--- config.mk ---
export PLATFORM = ihp-sg13g2
export DESIGN_NAME = seq_frame_tx
export DESIGN_NICKNAME = d
export VERILOG_FILES = /design/src/rtl/seq_pkg.sv /design/src/rtl/seq_bit_counter.sv /design/src/rtl/seq_frame_tx.sv
export SDC_FILE = /design/constraint.sdc
export NUM_CORES = 1
export LEC_CHECK = 0
export ABC_CLOCK_PERIOD_IN_PS = 2800
export BUFFER_PORTS_ARGS = -buffer_cell sg13g2_buf_2
export CORE_AREA = 20 20 83 86
export DETAILED_ROUTE_END_ITERATION = 8
export DIE_AREA = 0 0 103 106
export HOLD_SLACK_MARGIN = 0.06
export PLACE_DENSITY = 0.81
export SLEW_MARGIN = 20
export SYNTH_ARGS = -nofsm -noshare
export SYNTH_HDL_FRONTEND = slang
export SYNTH_SLANG_ARGS = --single-unit
--- constraint.sdc ---
create_clock -name clk -period 2.8 [get_ports clk]
set_input_delay 0.28 -clock clk [delete_from_list [all_inputs] [get_ports clk]]
set_output_delay 0.28 -clock clk [all_outputs]
set_load 0.02 [all_outputs]
--- src/rtl/seq_pkg.sv ---
// Shared definitions for the 100-sync frame transmitter and its matching detector.
// Latency: none (types and constants only).
// Backpressure: not applicable.
package seq_pkg;

   typedef enum logic [1:0] {
      IDLE = 2'd0,
      SYNC = 2'd1,
      DATA = 2'd2,
      GAP  = 2'd3
   } seq_tx_state_t;

   localparam int                    SEQ_SYNC_W   = 3;
   localparam logic [SEQ_SYNC_W-1:0] SEQ_SYNC_PAT = 3'b100;

   // Largest of three sizes, used to pick a counter width wide enough for any phase
   function automatic int seq_max3(input int a, input int b, input int c);
      int m;
      m = (a > b) ? a : b;
      m = (m > c) ? m : c;
      return m;
   endfunction

endpackage

--- src/rtl/seq_bit_counter.sv ---
// Loadable down-counter that flags the final cycle of a transmitter phase.
// Latency: load/decrement take effect on the next rising edge; last is combinational.
// Backpressure: none; stops at 1 and never wraps, waiting for the next load.
module seq_bit_counter #(
   parameter int W = 4
) (
   input  logic         clk,
   input  logic         reset,
   input  logic         load,
   input  logic [W-1:0] load_val,
   input  logic         dec,
   output logic [W-1:0] count,
   output logic         last
);

   // Load has priority; decrement saturates at 1 so an idle counter stays put
   always_ff @(posedge clk or negedge reset) begin
      if (!reset) begin
         count <= '0;
      end else if (load) begin
         count <= load_val;
      end else if (dec && (count > W'(1))) begin
         count <= count - W'(1);
      end
   end

   assign last = (count == W'(1));

endmodule

--- src/rtl/seq_frame_tx.sv ---
// Serializes an accepted payload MSB-first behind a sync pattern, then holds a forced-zero gap.
// Latency: first sync bit on out in the cycle after the accepting edge; SYNC_W+DATA_W+GAP_CYCLES busy cycles.
// Backpressure: data_ready high only in IDLE; data_valid outside IDLE is ignored, nothing queues.
module seq_frame_tx
   import seq_pkg::*;
#(
   parameter int                DATA_W     = 8,
   parameter int                SYNC_W     = SEQ_SYNC_W,
   parameter logic [SYNC_W-1:0] SYNC_PAT   = SEQ_SYNC_PAT,
   parameter int                GAP_CYCLES = 2
) (
   input  logic              clk,
   input  logic              reset,
   input  logic [DATA_W-1:0] data_in,
   input  logic              data_valid,
   output logic              data_ready,
   output logic              out,
   output logic              out_en,
   output logic              frame_done
);

   localparam int CNT_W = $clog2(seq_max3(SYNC_W, DATA_W, GAP_CYCLES) + 1);

   seq_tx_state_t     state, state_n;
   logic [DATA_W-1:0] shreg, shreg_n;
   logic              out_n, out_en_n, done_n;
   logic              cnt_load, cnt_dec, cnt_last;
   logic [CNT_W-1:0]  cnt_val, cnt;
   logic [SYNC_W-1:0] sync_bits;

   seq_bit_counter #(.W(CNT_W)) u_cnt (
      .clk      (clk),
      .reset    (reset),
      .load     (cnt_load),
      .load_val (cnt_val),
      .dec      (cnt_dec),
      .count    (cnt),
      .last     (cnt_last)
   );

   // While count k is on the line (sync bit k-1), bit k-2 is the next one to register
   assign sync_bits  = SYNC_PAT >> (cnt - CNT_W'(2));
   assign data_ready = (state == IDLE);

   // Next-state and next-output decode; outputs are computed one cycle early and registered
   always_comb begin
      state_n  = state;
      shreg_n  = shreg;
      cnt_load = 1'b0;
      cnt_val  = '0;
      cnt_dec  = 1'b0;
      out_n    = 1'b0;
      out_en_n = 1'b0;
      done_n   = 1'b0;
      case (state)
         IDLE: begin
            if (data_valid) begin
               state_n  = SYNC;
               cnt_load = 1'b1;
               cnt_val  = CNT_W'(SYNC_W);
               shreg_n  = data_in;
               out_n    = SYNC_PAT[SYNC_W-1];
               out_en_n = 1'b1;
            end
         end
         SYNC: begin
            out_en_n = 1'b1;
            if (cnt_last) begin
               state_n  = DATA;
               cnt_load = 1'b1;
               cnt_val  = CNT_W'(DATA_W);
               out_n    = shreg[DATA_W-1];
               shreg_n  = shreg << 1;
               done_n   = (DATA_W == 1);
            end else begin
               cnt_dec = 1'b1;
               out_n   = sync_bits[0];
            end
         end
         DATA: begin
            if (cnt_last) begin
               if (GAP_CYCLES == 0) begin
                  state_n = IDLE;
               end else begin
                  state_n  = GAP;
                  cnt_load = 1'b1;
                  cnt_val  = CNT_W'(GAP_CYCLES);
               end
            end else begin
               cnt_dec  = 1'b1;
               out_n    = shreg[DATA_W-1];
               out_en_n = 1'b1;
               shreg_n  = shreg << 1;
               done_n   = (cnt == CNT_W'(2));
            end
         end
         GAP: begin
            if (cnt_last) begin
               state_n = IDLE;
            end else begin
               cnt_dec = 1'b1;
            end
         end
         default: state_n = IDLE;
      endcase
   end

   // State register; reset aborts any frame in flight
   always_ff @(posedge clk or negedge reset) begin
      if (!reset) begin
         state <= IDLE;
      end else begin
         state <= state_n;
      end
   end

   // Shift register and glitch-free output registers, cleared asynchronously
   always_ff @(posedge clk or negedge reset) begin
      if (!reset) begin
         shreg      <= '0;
         out        <= 1'b0;
         out_en     <= 1'b0;
         frame_done <= 1'b0;
      end else begin
         shreg      <= shreg_n;
         out        <= out_n;
         out_en     <= out_en_n;
         frame_done <= done_n;
      end
   end

endmodule

Word-level counts from Yosys, hierarchy flattened
Index checks and enable logic that the tools add are counted.
{"block": "totals", "mem_bits_ro": 0, "ramBits": 0, "output_inout_bits": 4, "elab_cells": 54, "latch_bits": 0, "input_bits": 11, "n_memories": 0, "register_bits": 17}
{"block": "classes", "magnitude_cmp": 1, "n_addsub": 2, "n_mul": 0, "reduce_logical": 8, "bitwise_logic": 0, "n_eq_ne": 10, "n_mux": 26, "n_div": 0, "n_shift": 1}
{"cell": "$mux W8", "n": 3}
{"cell": "$pmux W8 S3", "n": 1}
{"cell": "$mux W2", "n": 6}
{"cell": "$mux W4", "n": 3}
{"cell": "$pmux W4 S3", "n": 1}
{"cell": "$ne A2 B2 Y1 const B", "n": 5}
{"cell": "$mux W1", "n": 8}
{"cell": "$pmux W2 S4", "n": 1}
{"cell": "$reduce_and A4 Y1", "n": 2}
{"cell": "$pmux W1 S3", "n": 2}
{"cell": "$eq A2 B2 Y1 const B", "n": 2}
{"cell": "$eq A4 B1 Y1 const B", "n": 1}
{"cell": "$eq A4 B2 Y1 const B", "n": 1}
{"cell": "$gt A4 B1 Y1 const B", "n": 1}
{"cell": "$shr A3 B4 Y1 const A", "n": 1}
{"cell": "$sub A4 B1 Y4 const B", "n": 1}
{"cell": "$sub A4 B2 Y4 const B", "n": 1}
{"cell": "$reduce_bool A3 Y1", "n": 1}
{"cell": "$reduce_or A3 Y1", "n": 1}
{"cell": "$eq A2 B1 Y1 const B", "n": 1}
{"cell": "$logic_not A2 Y1", "n": 1}
{"cell": "$pmux W1 S2", "n": 1}
{"cell": "$reduce_bool A2 Y1", "n": 1}
{"cell": "$reduce_or A2 Y1", "n": 1}
{"cell": "$logic_and A1 B1 Y1", "n": 1}

Longest topological paths before layout
Gate-level depths: netlist (run 1).
{"block": "depth", "ltp_word": 6, "mapped_depth": 6, "mapped_depth_nobuf": 5}

Hierarchy
A second synthesis (run 1) with hierarchy kept.
{"block": "unflattened", "cells_unflattened": 89, "area_unflattened_um2": 1678.2}
{"mod": "seq_frame_tx", "instances": 1, "seq_area_each_um2": 636.9, "area_per_inst_um2": 1226.5, "cells_each": 60}
{"mod": "seq_bit_counter", "instances": 1, "seq_area_each_um2": 196.0, "area_per_inst_um2": 451.7, "cells_each": 29}

Worst setup path before layout (run 1)
Ideal clock, no wire load.
{"block": "synth_timing", "path_type": "flip-flop to flip-flop", "startpoint": "reg state[1]", "endpoint": "reg shreg[6]", "t_arrival_ps": 790, "path_stages_with_launch": 6, "setup_ps": 132, "setup_slack_ps": 1878, "cell_sequence": "dfrbpq_1 > or2_1 > inv_1 > nand2_1 > o21ai_1 > a221oi_1"}
{"block": "synth_via", "elab_chain_cells": 3}
{"element": "start, declared", "line": "seq_frame_tx.sv:24", "text": "seq_tx_state_t state, state_n;"}
{"element": "start signal, assigned", "line": "seq_frame_tx.sv:113", "text": "state <= state_n;"}
{"element": "$logic_not A2 Y1 (*)"}
{"element": "named net data_ready", "line": "seq_frame_tx.sv:16", "text": "output logic data_ready,"}
{"element": "$ne A2 B2 Y1 (no line) / $reduce_bool A3 Y1 (equally long branches)"}
{"element": "$reduce_and A4 Y1 (no line)"}
{"element": "end signal, assigned", "line": "seq_frame_tx.sv:125", "text": "shreg <= shreg_n;"}
{"element": "end, declared", "line": "seq_frame_tx.sv:25", "text": "logic [DATA_W-1:0] shreg, shreg_n;"}
The timed path passes the listed nets; every way through them passes the cells marked *.
A chain may end at the register's enable or synchronous reset.

Worst setup path in the final report (run 1)
{"block": "layout_timing", "startpoint": "reg u_cnt.count[1]", "endpoint": "reg shreg[2]"}
{"block": "layout_via", "elab_chain_cells": 3}
{"element": "start, declared", "line": "seq_bit_counter.sv:12", "text": "output logic [W-1:0] count,"}
{"element": "start signal, assigned", "line": "seq_bit_counter.sv:21", "text": "count <= load_val;"}
{"element": "start signal, assigned", "line": "seq_bit_counter.sv:23", "text": "count <= count - W'(1);"}
{"element": "$eq A4 B1 Y1 (*)", "line": "seq_bit_counter.sv:27", "text": "assign last = (count == W'(1));"}
{"element": "$ne A2 B2 Y1 (no line)"}
{"element": "$reduce_and A4 Y1 (no line) (*)"}
Mark *: on every way between the ends. The rest lies on a longest branch, timed or not.

==> results of run 1 <==
==> Yosys cell counts <==
cell type / count
buf_4: 1
nand3b_1: 2
buf_8: 1
buf_1: 1
nand2_1: 4
nor3_1: 5
nand4_1: 7
nor2_2: 1
inv_1: 11
buf_2: 5
a21oi_1: 12
a21o_1: 2
nand2b_2: 1
o21ai_1: 23
or2_1: 2
dfrbpq_1: 17
a221oi_1: 7
nor2b_1: 4
nand2b_1: 2
or2_2: 3
nor2_1: 9
and2_1: 1
nand3_1: 7
a22oi_1: 3
==> sequential cells by signal (all words and copies together), names as in the netlist <==
register     cells
shreg            8
u_cnt.count      4
state            2
frame_done       1
out              1
out_en           1
==> metal layers <==
layer	GRT usage, %	routed length (um)	up-vias
Metal5	0	16	-
Metal3	7.34	1570	33
Metal4	0	153	2
Metal1	-	-	541
Metal2	13.1	1870	476
==> per-stage QoR <==
stage	instance area [sq um]	instances	setup slack, ns
5_1_grt	2100	158	1.47
4_1_cts	2100	158	1.58
2_1_floorplan	1910	131	1.88
3_5_place_dp	2040	150	1.61
6_report	2100	158	1.58
3_3_place_gp	2040	150	1.63
==> how the worst min path moves through the flow <==
| stage | startpoint | endpoint | slack [ns] |
|---|---|---|---|
| detailed placement | shreg[4] | shreg[4] | 0.33 |
| floorplan | shreg[0] | shreg[0] | 0.29 |
| global placement | shreg[4] | shreg[4] | 0.33 |
| CTS | reset | out | 0.26 |
| global route | reset | out | 0.24 |
| finish | reset | out | 0.26 |
==> worst reg2reg max path: cells and delay by family, from the launching register on <==
| family | cells | stage delay [ns] |
|---|---|---|
| compound gates | 3 | 0.36 |
| buf+inv | 2 | 0.34 |
| flops | 1 | 0.19 |
| simple gates | 1 | 0.19 |
==> power by group <==
| group | internal [W] | switching [W] |
|---|---|---|
| Clock | 0.0000386 | 0.0000557 |
| Sequential | 0.000470 | 0.0000470 |
| Combinational | 0.000174 | 0.000307 |
| Total | 0.000682 | 0.000410 |
==> logic make-up after synthesis <==
kind of cell	share of synthesized area (%)
flip-flops	43.7
buffers and inverters	7.91
AO/OA/AOI/OAI	25.0
AND/OR/NAND/NOR	23.3
==> cell type report <==
type	instances	area [sq um]
Sequential cell	17	833
Fill cell	223	1680
Clock buffer	5	45.4
Multi-Input combinational cell	95	922
Inverter	11	59.9
Timing Repair Buffer	27	221
Clock inverter	3	16.3
==> summary.txt, run 1 <==
Run
  • # Max-Cap Violations: 0

Timing
  • RSZ-0062 raised after global routing: no
  • Setup TNS: 0 ns
  • Max Clk Rate: 818 MHz
  • Worst Skew: 0.00657 ns
  • Worst hold slack: 0.259 ns
  • Max-slew headroom: 88.0%
  • Fin. Hold Viols: 0
  • Least-Margin Pin Slew: 0.301 ns
  • Max-fanout violation count: 0
  • Slew Limit Fails: 0
  • Final setup vio count: 0
  • Crit path time final: 1.22 ns
  • Period utilization: 43.7%

Placed design
  • Routability cong.: 0.473
  • PortBufs: 14
  • Detailed placement HPWL: 2760 um

Power and ir drop
  • Worst vdd ir: 3.29 mV
  • Leak: 112 nW
  • Pwr dens: 521 nW/um^2
  • Tot Pwr: 0.00109 W

Setup path
  • Worst reg2reg endpoint: shreg[2]
  • WP depth: 6
  • Crit path to: shreg[2]
  • Crit. End Element: flip-flop
  • Setup CP Type: flip-flop to flip-flop
  • CP Data Arrival Time: 1.27 ns
  • WP buf/inv: 2
  • Reg-to-Reg Start: u_cnt.count[1]
  • Crit path max fanout: 8
  • R2r setup slk: 1.58 ns
  • Top delay family on crit path: compound AO/OA/AOI/OAI gates
  • CP max-delay cell: buf_1
  • Slowest Stage Delay on Critical Path: 0.21 ns
  • FF-to-FF path depth: 6
  • Critical path launch point: u_cnt.count[1]
  • Crit path required time: 2.84 ns
  • Worst-path cell chain: buf_1 > or2_2 > o21ai_1 > buf_1 > o21ai_1 > a221oi_1
  • Startpoint type of the worst setup path: flip-flop

CTS
  • Post-CTS Hold Fix Bufs: 0
  • Worst-Skew Late Latency: 0.19 ns
  • Post-cts sizing count: 0
  • Clk pin slew, worst setup/hold paths: 0.05 ns
  • CTS buffer count: 5
  • Post-CTS Setup Inserts: 0
  • Clock sink count: 17
  • CTS tree: built
  • Root Driver: buf_2
  • H-tree Lvls: 2
  • Max Buffers Root-to-Sink: 2

Cells and area
  • Post-layout nets: 168
  • Share of cells above drive strength 1: 15.2%
  • Area delta synth->final: 10.1%
  • Most frequent cells in the layout: o21ai_1 (23), buf_2 (19), dfrbpq_1 (17)
  • N_diodes: 0
  • Final Util: 55.6%
  • Commonest non-fill, non-tap cell in the layout: o21ai_1

Floorplanning
  • Core ar.: 3770 sq um
  • # Taps: 0
  • Cell row count: 16
  • Initial Util: 50.5%
  • Die X: 103 um
  • Die area: 10900 sq um
  • # IOs: 15
  • Die Span Y: 106 um

GRT
  • Gr ovfl total: 0
  • First-pass GRT wire length: 5820 um
  • Initial antenna violation count: 0
  • Largest net degree at the start of global routing: 9
  • Vias in the first global route: 1015
  • All-Layer GR Usage: 4.88%

Yosys
  • Synth top area cells: dfrbpq_1 (44%), o21ai_1 (11%), a21oi_1 (5.7%)
  • Synthesized Nets: 142
  • Yosys Warn Count: 1
  • Seq/Total Area, Yosys: 43.7%
  • Share of the synthesized area in the top cell type: 43.7%
  • Mapped Area: 1910 sq um
  • Cell accounting for the most synthesized area: dfrbpq_1
  • #FFs+latches synth: 17
  • Avg Synthesized Cell Area: 14.5 sq um
  • Library cells used by synthesis: 24
  • Synth Instances: 131

Route
  • Vias per cell: 6.66
  • Final wirelength: 3610 um
  • # DRC: 0
  • TritonRoute pass-1 iters: 4
  • Via count: 1052
  • Routed wire per std cell: 22.8 um
  • Routed Antenna Nets: 0
  • Iteration-0 DRC Markers: 94

Hold path
  • Type of the worst min-delay path: input port to asynchronous set/reset pin

Status
  • Status: finished, final reports clean
(Power assumes the default switching activity.)
==> run 2: changes to the inputs <==
- ABC_AREA: unset -> 1
- ABC_CLOCK_PERIOD_IN_PS: 2800 -> 1000
- PLACE_DENSITY: 0.81 -> 0.76
- clock period: 2.8 -> 1 ns (I/O delays scaled with it)
==> run 2 against run 1 <==
- clock skew grew 0.00089 ns
- setup slack got worse by 1.5 ns
- hold slack got worse by 0.16 ns
- power rose to 2.8 times the previous value
- cell count decreased by 10%
- first-iteration DRC count shrank 72%
- fmax rose by 30%
- die area unchanged
- via count fell by 28%
- highest routed layer is now Metal4
==> summary.txt, run 2 <==
CTS
  • Clock sink count: 17 (unchanged)
  • CTS buffer count: 5 (unchanged)
  • Clk pin slew, worst setup/hold paths: 0.06 ns (was 0.05 ns)
  • Max Buffers Root-to-Sink: 2 (unchanged)
  • H-tree Lvls: 2 (unchanged)
  • CTS tree: built (unchanged)
  • Worst-Skew Late Latency: 0.19 ns (about the same)
  • Root Driver: buf_2 (unchanged)

Cells and area
  • Largest registers: shreg x8, u_cnt.count x4, state x2 (unchanged)
  • Area delta synth->final: 18.2% (was 10.1%)
  • Final Util: 51.0% (was 55.6%)
  • Largest Register: shreg (unchanged)
  • N_diodes: 0 (unchanged)
  • Max reg flops: 8 (unchanged)
  • Most frequent cells in the layout: buf_2 (21), o21ai_1 (20), nand2_1 (18) (was o21ai_1 (23), buf_2 (19), dfrbpq_1 (17))
  • Share of cells above drive strength 1: 31.7% (was 15.2%)
  • Final instance area: 1930 sq um (was 2100 sq um)
  • Post-layout nets: 152 (was 168)
  • Commonest non-fill, non-tap cell in the layout: buf_2 (was o21ai_1)

Setup path
  • Slowest Stage Delay on Critical Path: 0.22 ns (was 0.21 ns)
  • Worst-path cell chain: inv_2 > nor2_2 > nand2_2 > nand2_2 > nand2_2 > nand2_2 > buf_8 > nand2_2 > o21ai_1 (was buf_1 > or2_2 > o21ai_1 > buf_1 > o21ai_1 > a221oi_1)
  • WP buf/inv: 2 (unchanged)
  • Crit path required time: 1.06 ns (was 2.84 ns)
  • Crit path max fanout: 8 (unchanged)
  • CP Data Arrival Time: 1.00 ns (was 1.27 ns)
  • CP max-delay cell: dfrbpq_2 (was buf_1)
  • Top delay family on crit path: simple AND/OR/NAND/NOR gates (was compound AO/OA/AOI/OAI gates)
  • Cell mode on critical path: nand2_2
  • Crit. End Element: flip-flop (unchanged)
  • Setup CP Type: flip-flop to flip-flop (unchanged)
  • Startpoint type of the worst setup path: flip-flop (unchanged)

Yosys
  • #FFs+latches synth: 17 (unchanged)
  • Yosys Warn Count: 1 (unchanged)
  • Mux contribution to synthesized area: 0% (unchanged)
  • Synth top cells by count: nand2_1 (20), o21ai_1 (20), dfrbpq_1 (17) (was o21ai_1 (23), dfrbpq_1 (17), a21oi_1 (12))
  • Share of the synthesized area in the top cell type: 51.1% (was 43.7%)
  • Largest family of logic cells by synthesized area: simple AND/OR/NAND/NOR gates (was compound AO/OA/AOI/OAI gates)
  • Xor/xnor share of the synthesized area: 0% (unchanged)
  • Synthesized Nets: 119 (was 142)
  • Seq/Total Area, Yosys: 51.1% (was 43.7%)
  • Cell accounting for the most synthesized area: dfrbpq_1 (unchanged)
  • Post-synth top flop: dfrbpq_1 (unchanged)
  • Library cells used by synthesis: 17 (was 24)
  • Avg Synthesized Cell Area: 15.1 sq um (was 14.5 sq um)
  • Complex-gate fraction of the synthesized area: 12.5% (was 25.0%)
  • Synth top area cells: dfrbpq_1 (51%), o21ai_1 (11%), nand2_1 (8.9%) (was dfrbpq_1 (44%), o21ai_1 (11%), a21oi_1 (5.7%))
  • Mapped Area: 1630 sq um (was 1910 sq um)
  • Simple-Gate Fraction of Synth Area: 30.8% (was 23.3%)
  • Synth Instances: 108 (was 131)

Floorplanning
  • Initial Util: 43.2% (was 50.5%)
  • # IOs: 15 (unchanged)
  • Die X: 103 um (unchanged)
  • Die area: 10900 sq um (unchanged)
  • Core ar.: 3770 sq um (unchanged)
  • Cell row count: 16 (unchanged)
  • Die Span Y: 106 um (unchanged)
  • # Taps: 0 (unchanged)

Route
  • WL Metal3: 1020 um (was 1570 um)
  • Iteration-0 DRC Markers: 26 (was 94)
  • Routed Antenna Nets: 0 (unchanged)
  • # DRC: 0 (unchanged)
  • Routed Metal4 length: 8 um (was 153 um)
  • Final wirelength: 2700 um (was 3610 um)
  • TritonRoute pass-1 iters: 4 (unchanged)
  • Vias per cell: 5.32 (was 6.66)
  • Uppermost layer routed: Metal4 (was Metal5)
  • Via count: 756 (was 1052)
  • WL Metal2: 1660 um (was 1870 um)
  • Routed wire per std cell: 19.0 um (was 22.8 um)

GRT
  • Initial antenna violation count: 0 (unchanged)
  • All-Layer GR Usage: 3.67% (was 4.88%)
  • Largest net degree at the start of global routing: 9 (unchanged)
  • Vias in the first global route: 753 (was 1015)
  • Gr ovfl total: 0 (unchanged)
  • First-pass GRT wire length: 4230 um (was 5820 um)

Run
  • # Max-Cap Violations: 0 (unchanged)

Status
  • Status: finished, final reports clean (unchanged)

Timing
  • Max-fanout violation count: 0 (unchanged)
  • Worst Skew: 0.00746 ns (was 0.00657 ns)
  • Fin. Hold Viols: 0 (unchanged)
  • Max-slew headroom: 91.0% (was 88.0%)
  • Period utilization: 93.9% (was 43.7%)
  • Crit path time final: 0.939 ns (was 1.22 ns)
  • Final setup vio count: 0 (unchanged)
  • Slew Limit Fails: 0 (unchanged)
  • Worst hold slack: 0.0944 ns (was 0.259 ns)
  • Max Clk Rate: 1060 MHz (was 818 MHz)
  • Setup TNS: 0 ns (unchanged)
  • Least-Margin Pin Slew: 0.227 ns (was 0.301 ns)
  • RSZ-0062 raised after global routing: yes (was no)

Power and ir drop
  • Tot Pwr: 0.00302 W (was 0.00109 W)
  • Pwr dens: 1570 nW/um^2 (was 521 nW/um^2)
  • Worst vdd ir: 9.07 mV (was 3.29 mV)
  • Leak: 122 nW (was 112 nW)

Placed design
  • Placed cell area: 1790 sq um (was 2040 sq um)
  • Routability cong.: 0.483 (was 0.473)
  • PortBufs: 14 (unchanged)
  • Detailed placement HPWL: 2020 um (was 2760 um)

Hold path
  • Type of the worst min-delay path: input port to flip-flop (was input port to asynchronous set/reset pin)
run 2: cell types whose count changed in the layout (fill, tap and decap cells not counted), moves of 4 or more:
cell      previous run  this run
nand2b_1             2         7
a21oi_1             12         1
nor2_2               1         7
nand4_1              7         0
nand2_1              4        18
nand2_2              0        10
nor3_1               5         0
dfrbpq_1            17        13
nor2_1               9         5
a221oi_1             7         0
dfrbpq_2             0         4
run 2: tightest hold or removal path: stages:
cell and delay (ns):
buf_2 0.06, nand2_1 0.03, o21ai_1 0.06
run 2: path summary, 6_finish.rpt:
kind	to	slack [ns]	cells past startpoint	start
max	shreg[2]	0.06	9	u_cnt.count[0]
min	shreg[0]	0.09	3	data_in[0]
max reg2reg	shreg[2]	0.06	9	u_cnt.count[0]
min reg2reg	shreg[6]	0.30	2	shreg[6]
max in group asynchronous	shreg[5]	0.60	2	reset
min in group asynchronous	u_cnt.count[3]	0.10	1	reset
run 2: power by group:
part | internal [W] | total, W | switching (W)
Combinational | 0.000520 | 0.00123 | 0.000714
Clock | 0.000108 | 0.000267 | 0.000158
Sequential | 0.00139 | 0.00152 | 0.000133
Total | 0.00201 | 0.00302 | 0.00101
run 2: per-stage QoR:
stage / setup WS [ns] / instances
after floorplan: 0.109 / 108
after global placement: 0.0646 / 127
after detailed placement: 0.0394 / 127
after CTS: 0.00850 / 135
after global routing: -0.0221 / 142
final: 0.0609 / 142
run 2: metal layers:
layer,vias up,GRT usage (%)
Metal5,-,0
Metal4,0,0
Metal3,5,4.97
Metal2,326,10.6
Metal1,425,-
run 2: kinds of logic after synthesis:
group	Yosys count
AND/OR/NAND/NOR	57
buffers and inverters	12
flip-flops	17
AO/OA/AOI/OAI	22
run 2: final cells by class:
class | count | area (sq um)
Fill cell | 243 | 1850
Timing Repair Buffer | 28 | 249
Clock inverter | 3 | 16.3
Clock buffer | 5 | 45.4
Inverter | 10 | 58.1
Sequential cell | 17 | 840
Multi-Input combinational cell | 79 | 717
run 2: repair_timing:
action / 4_1_cts / 5_1_grt
setup buffers: 0 / 7
setup endpoints to repair: 0 / 12
hold buffers: 0 / 0
resized for setup: 0 / 8
==> run 3: changes to the inputs <==
- CTS_BUF_LIST: unset -> sg13g2_buf_8
==> run 3 against run 2 <==
- final area increased by 3.6%
- critical path type unchanged
- largest cell class unchanged
- global-route usage grew 0.15 points
- combinational power hardly changed
- critical endpoint is now shreg[1]
- hold slack improved by 0.044 ns
- die area unchanged
- via count is 2.0% higher
- count of clock-buffer cells in the layout stayed put
- clock skew down 0.0053 ns
- largest power group unchanged
- first-iteration DRC count is 65% higher
- setup slack worse by 0.012 ns
- highest routed layer unchanged
- non-clock buffer count stayed put
==> summary.txt, run 3 (same netlist as run 2, synthesis figures left out) <==
Setup path
  • Crit. End Element: flip-flop (unchanged)
  • Reg-to-Reg Start: u_cnt.count[0] (unchanged)
  • Startpoint type of the worst setup path: flip-flop (unchanged)
  • CP Data Arrival Time: 0.96 ns (was 1.00 ns)
  • Crit path required time: 1.01 ns (was 1.06 ns)
  • Worst reg2reg endpoint: shreg[1] (was shreg[2])
  • Setup CP Type: flip-flop to flip-flop (unchanged)
  • R2r setup slk: 0.05 ns (was 0.06 ns)
  • FF-to-FF path depth: 7 (was 9)
  • Crit path max fanout: 8 (unchanged)

Cells and area
  • Post-layout nets: 152 (unchanged)
  • Commonest non-fill, non-tap cell in the layout: o21ai_1 (was buf_2)
  • Largest Register: shreg (unchanged)
  • Area delta synth->final: 22.4% (was 18.2%)
  • Max reg flops: 8 (unchanged)
  • Largest registers: shreg x8, u_cnt.count x4, state x2 (unchanged)
  • Multi-input gate area: 713 sq um (was 717 sq um)
  • Filler cell count: 231 (was 243)
  • Most frequent cells in the layout: o21ai_1 (20), nand2_1 (19), buf_2 (16) (was buf_2 (21), o21ai_1 (20), nand2_1 (18))
  • Share of cells above drive strength 1: 31.0% (was 31.7%)
  • N_diodes: 0 (unchanged)
  • Reg area: 840 sq um (unchanged)

Route
  • # DRC: 0 (unchanged)
  • TritonRoute pass-1 iters: 4 (unchanged)
  • Final wirelength: 2720 um (was 2700 um)
  • Vias per cell: 5.43 (was 5.32)
  • Routed wire per std cell: 19.1 um (was 19.0 um)
  • Routed Antenna Nets: 0 (unchanged)
  • Via count: 771 (was 756)
  • Iteration-0 DRC Markers: 43 (was 26)

Timing
  • PnR worst setup slack: 0.0489 ns (was 0.0609 ns)
  • Slew Limit Fails: 0 (unchanged)
  • Worst hold slack: 0.139 ns (was 0.0944 ns)
  • Period utilization: 95.1% (was 93.9%)
  • Final setup vio count: 0 (unchanged)
  • RSZ-0062 raised after global routing: yes (unchanged)
  • Crit path time final: 0.951 ns (was 0.939 ns)
  • Max-fanout violation count: 0 (unchanged)
  • Max Clk Rate: 1050 MHz (was 1060 MHz)
  • Max-slew headroom: 90.9% (was 91.0%)
  • Fin. Hold Viols: 0 (unchanged)
  • Least-Margin Pin Slew: 0.229 ns (was 0.227 ns)
  • Worst Skew: 0.00215 ns (was 0.00746 ns)

Hold path
  • Hold Crit Depth: 3 (unchanged)
  • Type of the worst min-delay path: input port to flip-flop (unchanged)
  • Hold Path End: shreg[0] (unchanged)
  • Worst Min Path Start: data_in[0] (unchanged)

Placed design
  • Pre-CTS setup slack: 0.0394 ns (unchanged)
  • Routability cong.: 0.483 (unchanged)
  • Detailed placement HPWL: 2020 um (unchanged)
  • PortBufs: 14 (unchanged)

Power and ir drop
  • Clock power share: 17.2% (was 8.8%)
  • Logic pwr share: 36.9% (was 40.9%)
  • Leak: 122 nW (about the same)
  • Pwr dens: 1670 nW/um^2 (was 1570 nW/um^2)
  • Worst vdd ir: 9.87 mV (was 9.07 mV)
  • Sw power: 0.00104 W (was 0.00101 W)
  • Switch share: 31.3% (was 33.3%)
  • Internal power: 0.00229 W (was 0.00201 W)
  • Seq pwr share: 45.9% (was 50.3%)
  • Tot Pwr: 0.00332 W (was 0.00302 W)

CTS
  • Clk pin slew, worst setup/hold paths: 0.03 ns (was 0.06 ns)
  • Post-CTS Hold Fix Bufs: 0 (unchanged)
  • Max Buffers Root-to-Sink: 2 (unchanged)
  • CTS tree: built (unchanged)
  • H-tree Lvls: 2 (unchanged)
  • CTS buffer count: 5 (unchanged)
  • Clock sink count: 17 (unchanged)
  • Root Driver: buf_8 (was buf_2)
  • Worst-Skew Late Latency: 0.14 ns (was 0.19 ns)

Floorplanning
  • Core ar.: 3770 sq um (unchanged)
  • # Taps: 0 (unchanged)
  • Die Span Y: 106 um (unchanged)
  • # IOs: 15 (unchanged)
  • Die X: 103 um (unchanged)
  • Initial Util: 43.2% (unchanged)
  • Cell row count: 16 (unchanged)
  • Die area: 10900 sq um (unchanged)

GRT
  • Largest net degree at the start of global routing: 9 (unchanged)
  • Gr ovfl total: 0 (unchanged)
  • Initial antenna violation count: 0 (unchanged)
  • First-pass GRT wire length: 4310 um (was 4230 um)
  • Vias in the first global route: 749 (was 753)
  • All-Layer GR Usage: 3.82% (was 3.67%)

Run
  • # Max-Cap Violations: 0 (unchanged)

Status
  • Status: finished, final reports clean (unchanged)
[run 3: cell count changes in the layout (fill, tap and decap cells not counted)]
cell / delta
buf_2: -5
buf_8: +5
nand2_1: +1
nand2_2: -1
[run 3: timing repair]
| action | 4_1_cts | 5_1_grt |
|---|---|---|
| setup buffers | 0 | 7 |
| setup endpoints to repair | 0 | 11 |
| resized for setup | 0 | 7 |
[run 3: power groups by stage]
stage / Clock (W) / Sequential [W] / Combinational [W]
global placement: 0 / 0.00151 / 0.00113
floorplan: 0 / 0.00151 / 0.000872
finish: 0.000572 / 0.00153 / 0.00123
global route: 0.000626 / 0.00155 / 0.00140
detailed placement: 0 / 0.00152 / 0.00115
CTS: 0.000588 / 0.00151 / 0.00116
[run 3: area by class of cell]
cell class                      instances  share of cell area, %
Clock buffer                            5                   5.91
Inverter                               10                   2.91
Clock inverter                          3                  0.819
Multi-Input combinational cell         79                   35.8
Sequential cell                        17                   42.1
Timing Repair Buffer                   28                   12.5
[run 3: layer usage]
metal | global-route usage (%) | wire length [um] | part of all wire (%) | vias up
Metal2 | 11.4 | 1660 | 61 | 338
Metal5 | 0 | 0 | 0 | -
Metal1 | - | - | - | 427
Metal3 | 4.90 | 1030 | 38 | 6
Metal4 | 0 | 23 | 0.85 | 0
[run 3: worst max path at each step]
| stage | end | from | slack, ns |
|---|---|---|---|
| after detailed placement | shreg[1] | u_cnt.count[0] | 0.04 |
| after global routing | shreg[1] | u_cnt.count[0] | -0.02 |
| after floorplan | u_cnt.count[1] | state[0] | 0.11 |
| after global placement | shreg[3] | u_cnt.count[0] | 0.06 |
| final | shreg[1] | u_cnt.count[0] | 0.05 |
| after CTS | shreg[1] | u_cnt.count[0] | 0.02 |
[run 3: metrics by stage]
stage | cell area (sq um) | cells | utilization, % | setup TNS, ns
6_report | 1990 | 142 | 52.8 | 0
5_1_grt | 1990 | 142 | 52.8 | -0.112
4_1_cts | 1930 | 135 | 51.1 | 0
3_5_place_dp | 1790 | 127 | 47.5 | 0
3_3_place_gp | 1790 | 127 | 47.5 | 0
2_1_floorplan | 1630 | 108 | - | 0
[run 3: critical path: stages (launching register included)]
cell      delay, ns
dfrbpq_2       0.20
inv_2          0.04
nor2_2         0.07
nand2_2        0.12
nand2_2        0.06
nand2_2        0.11
buf_8          0.12
o21ai_1        0.09
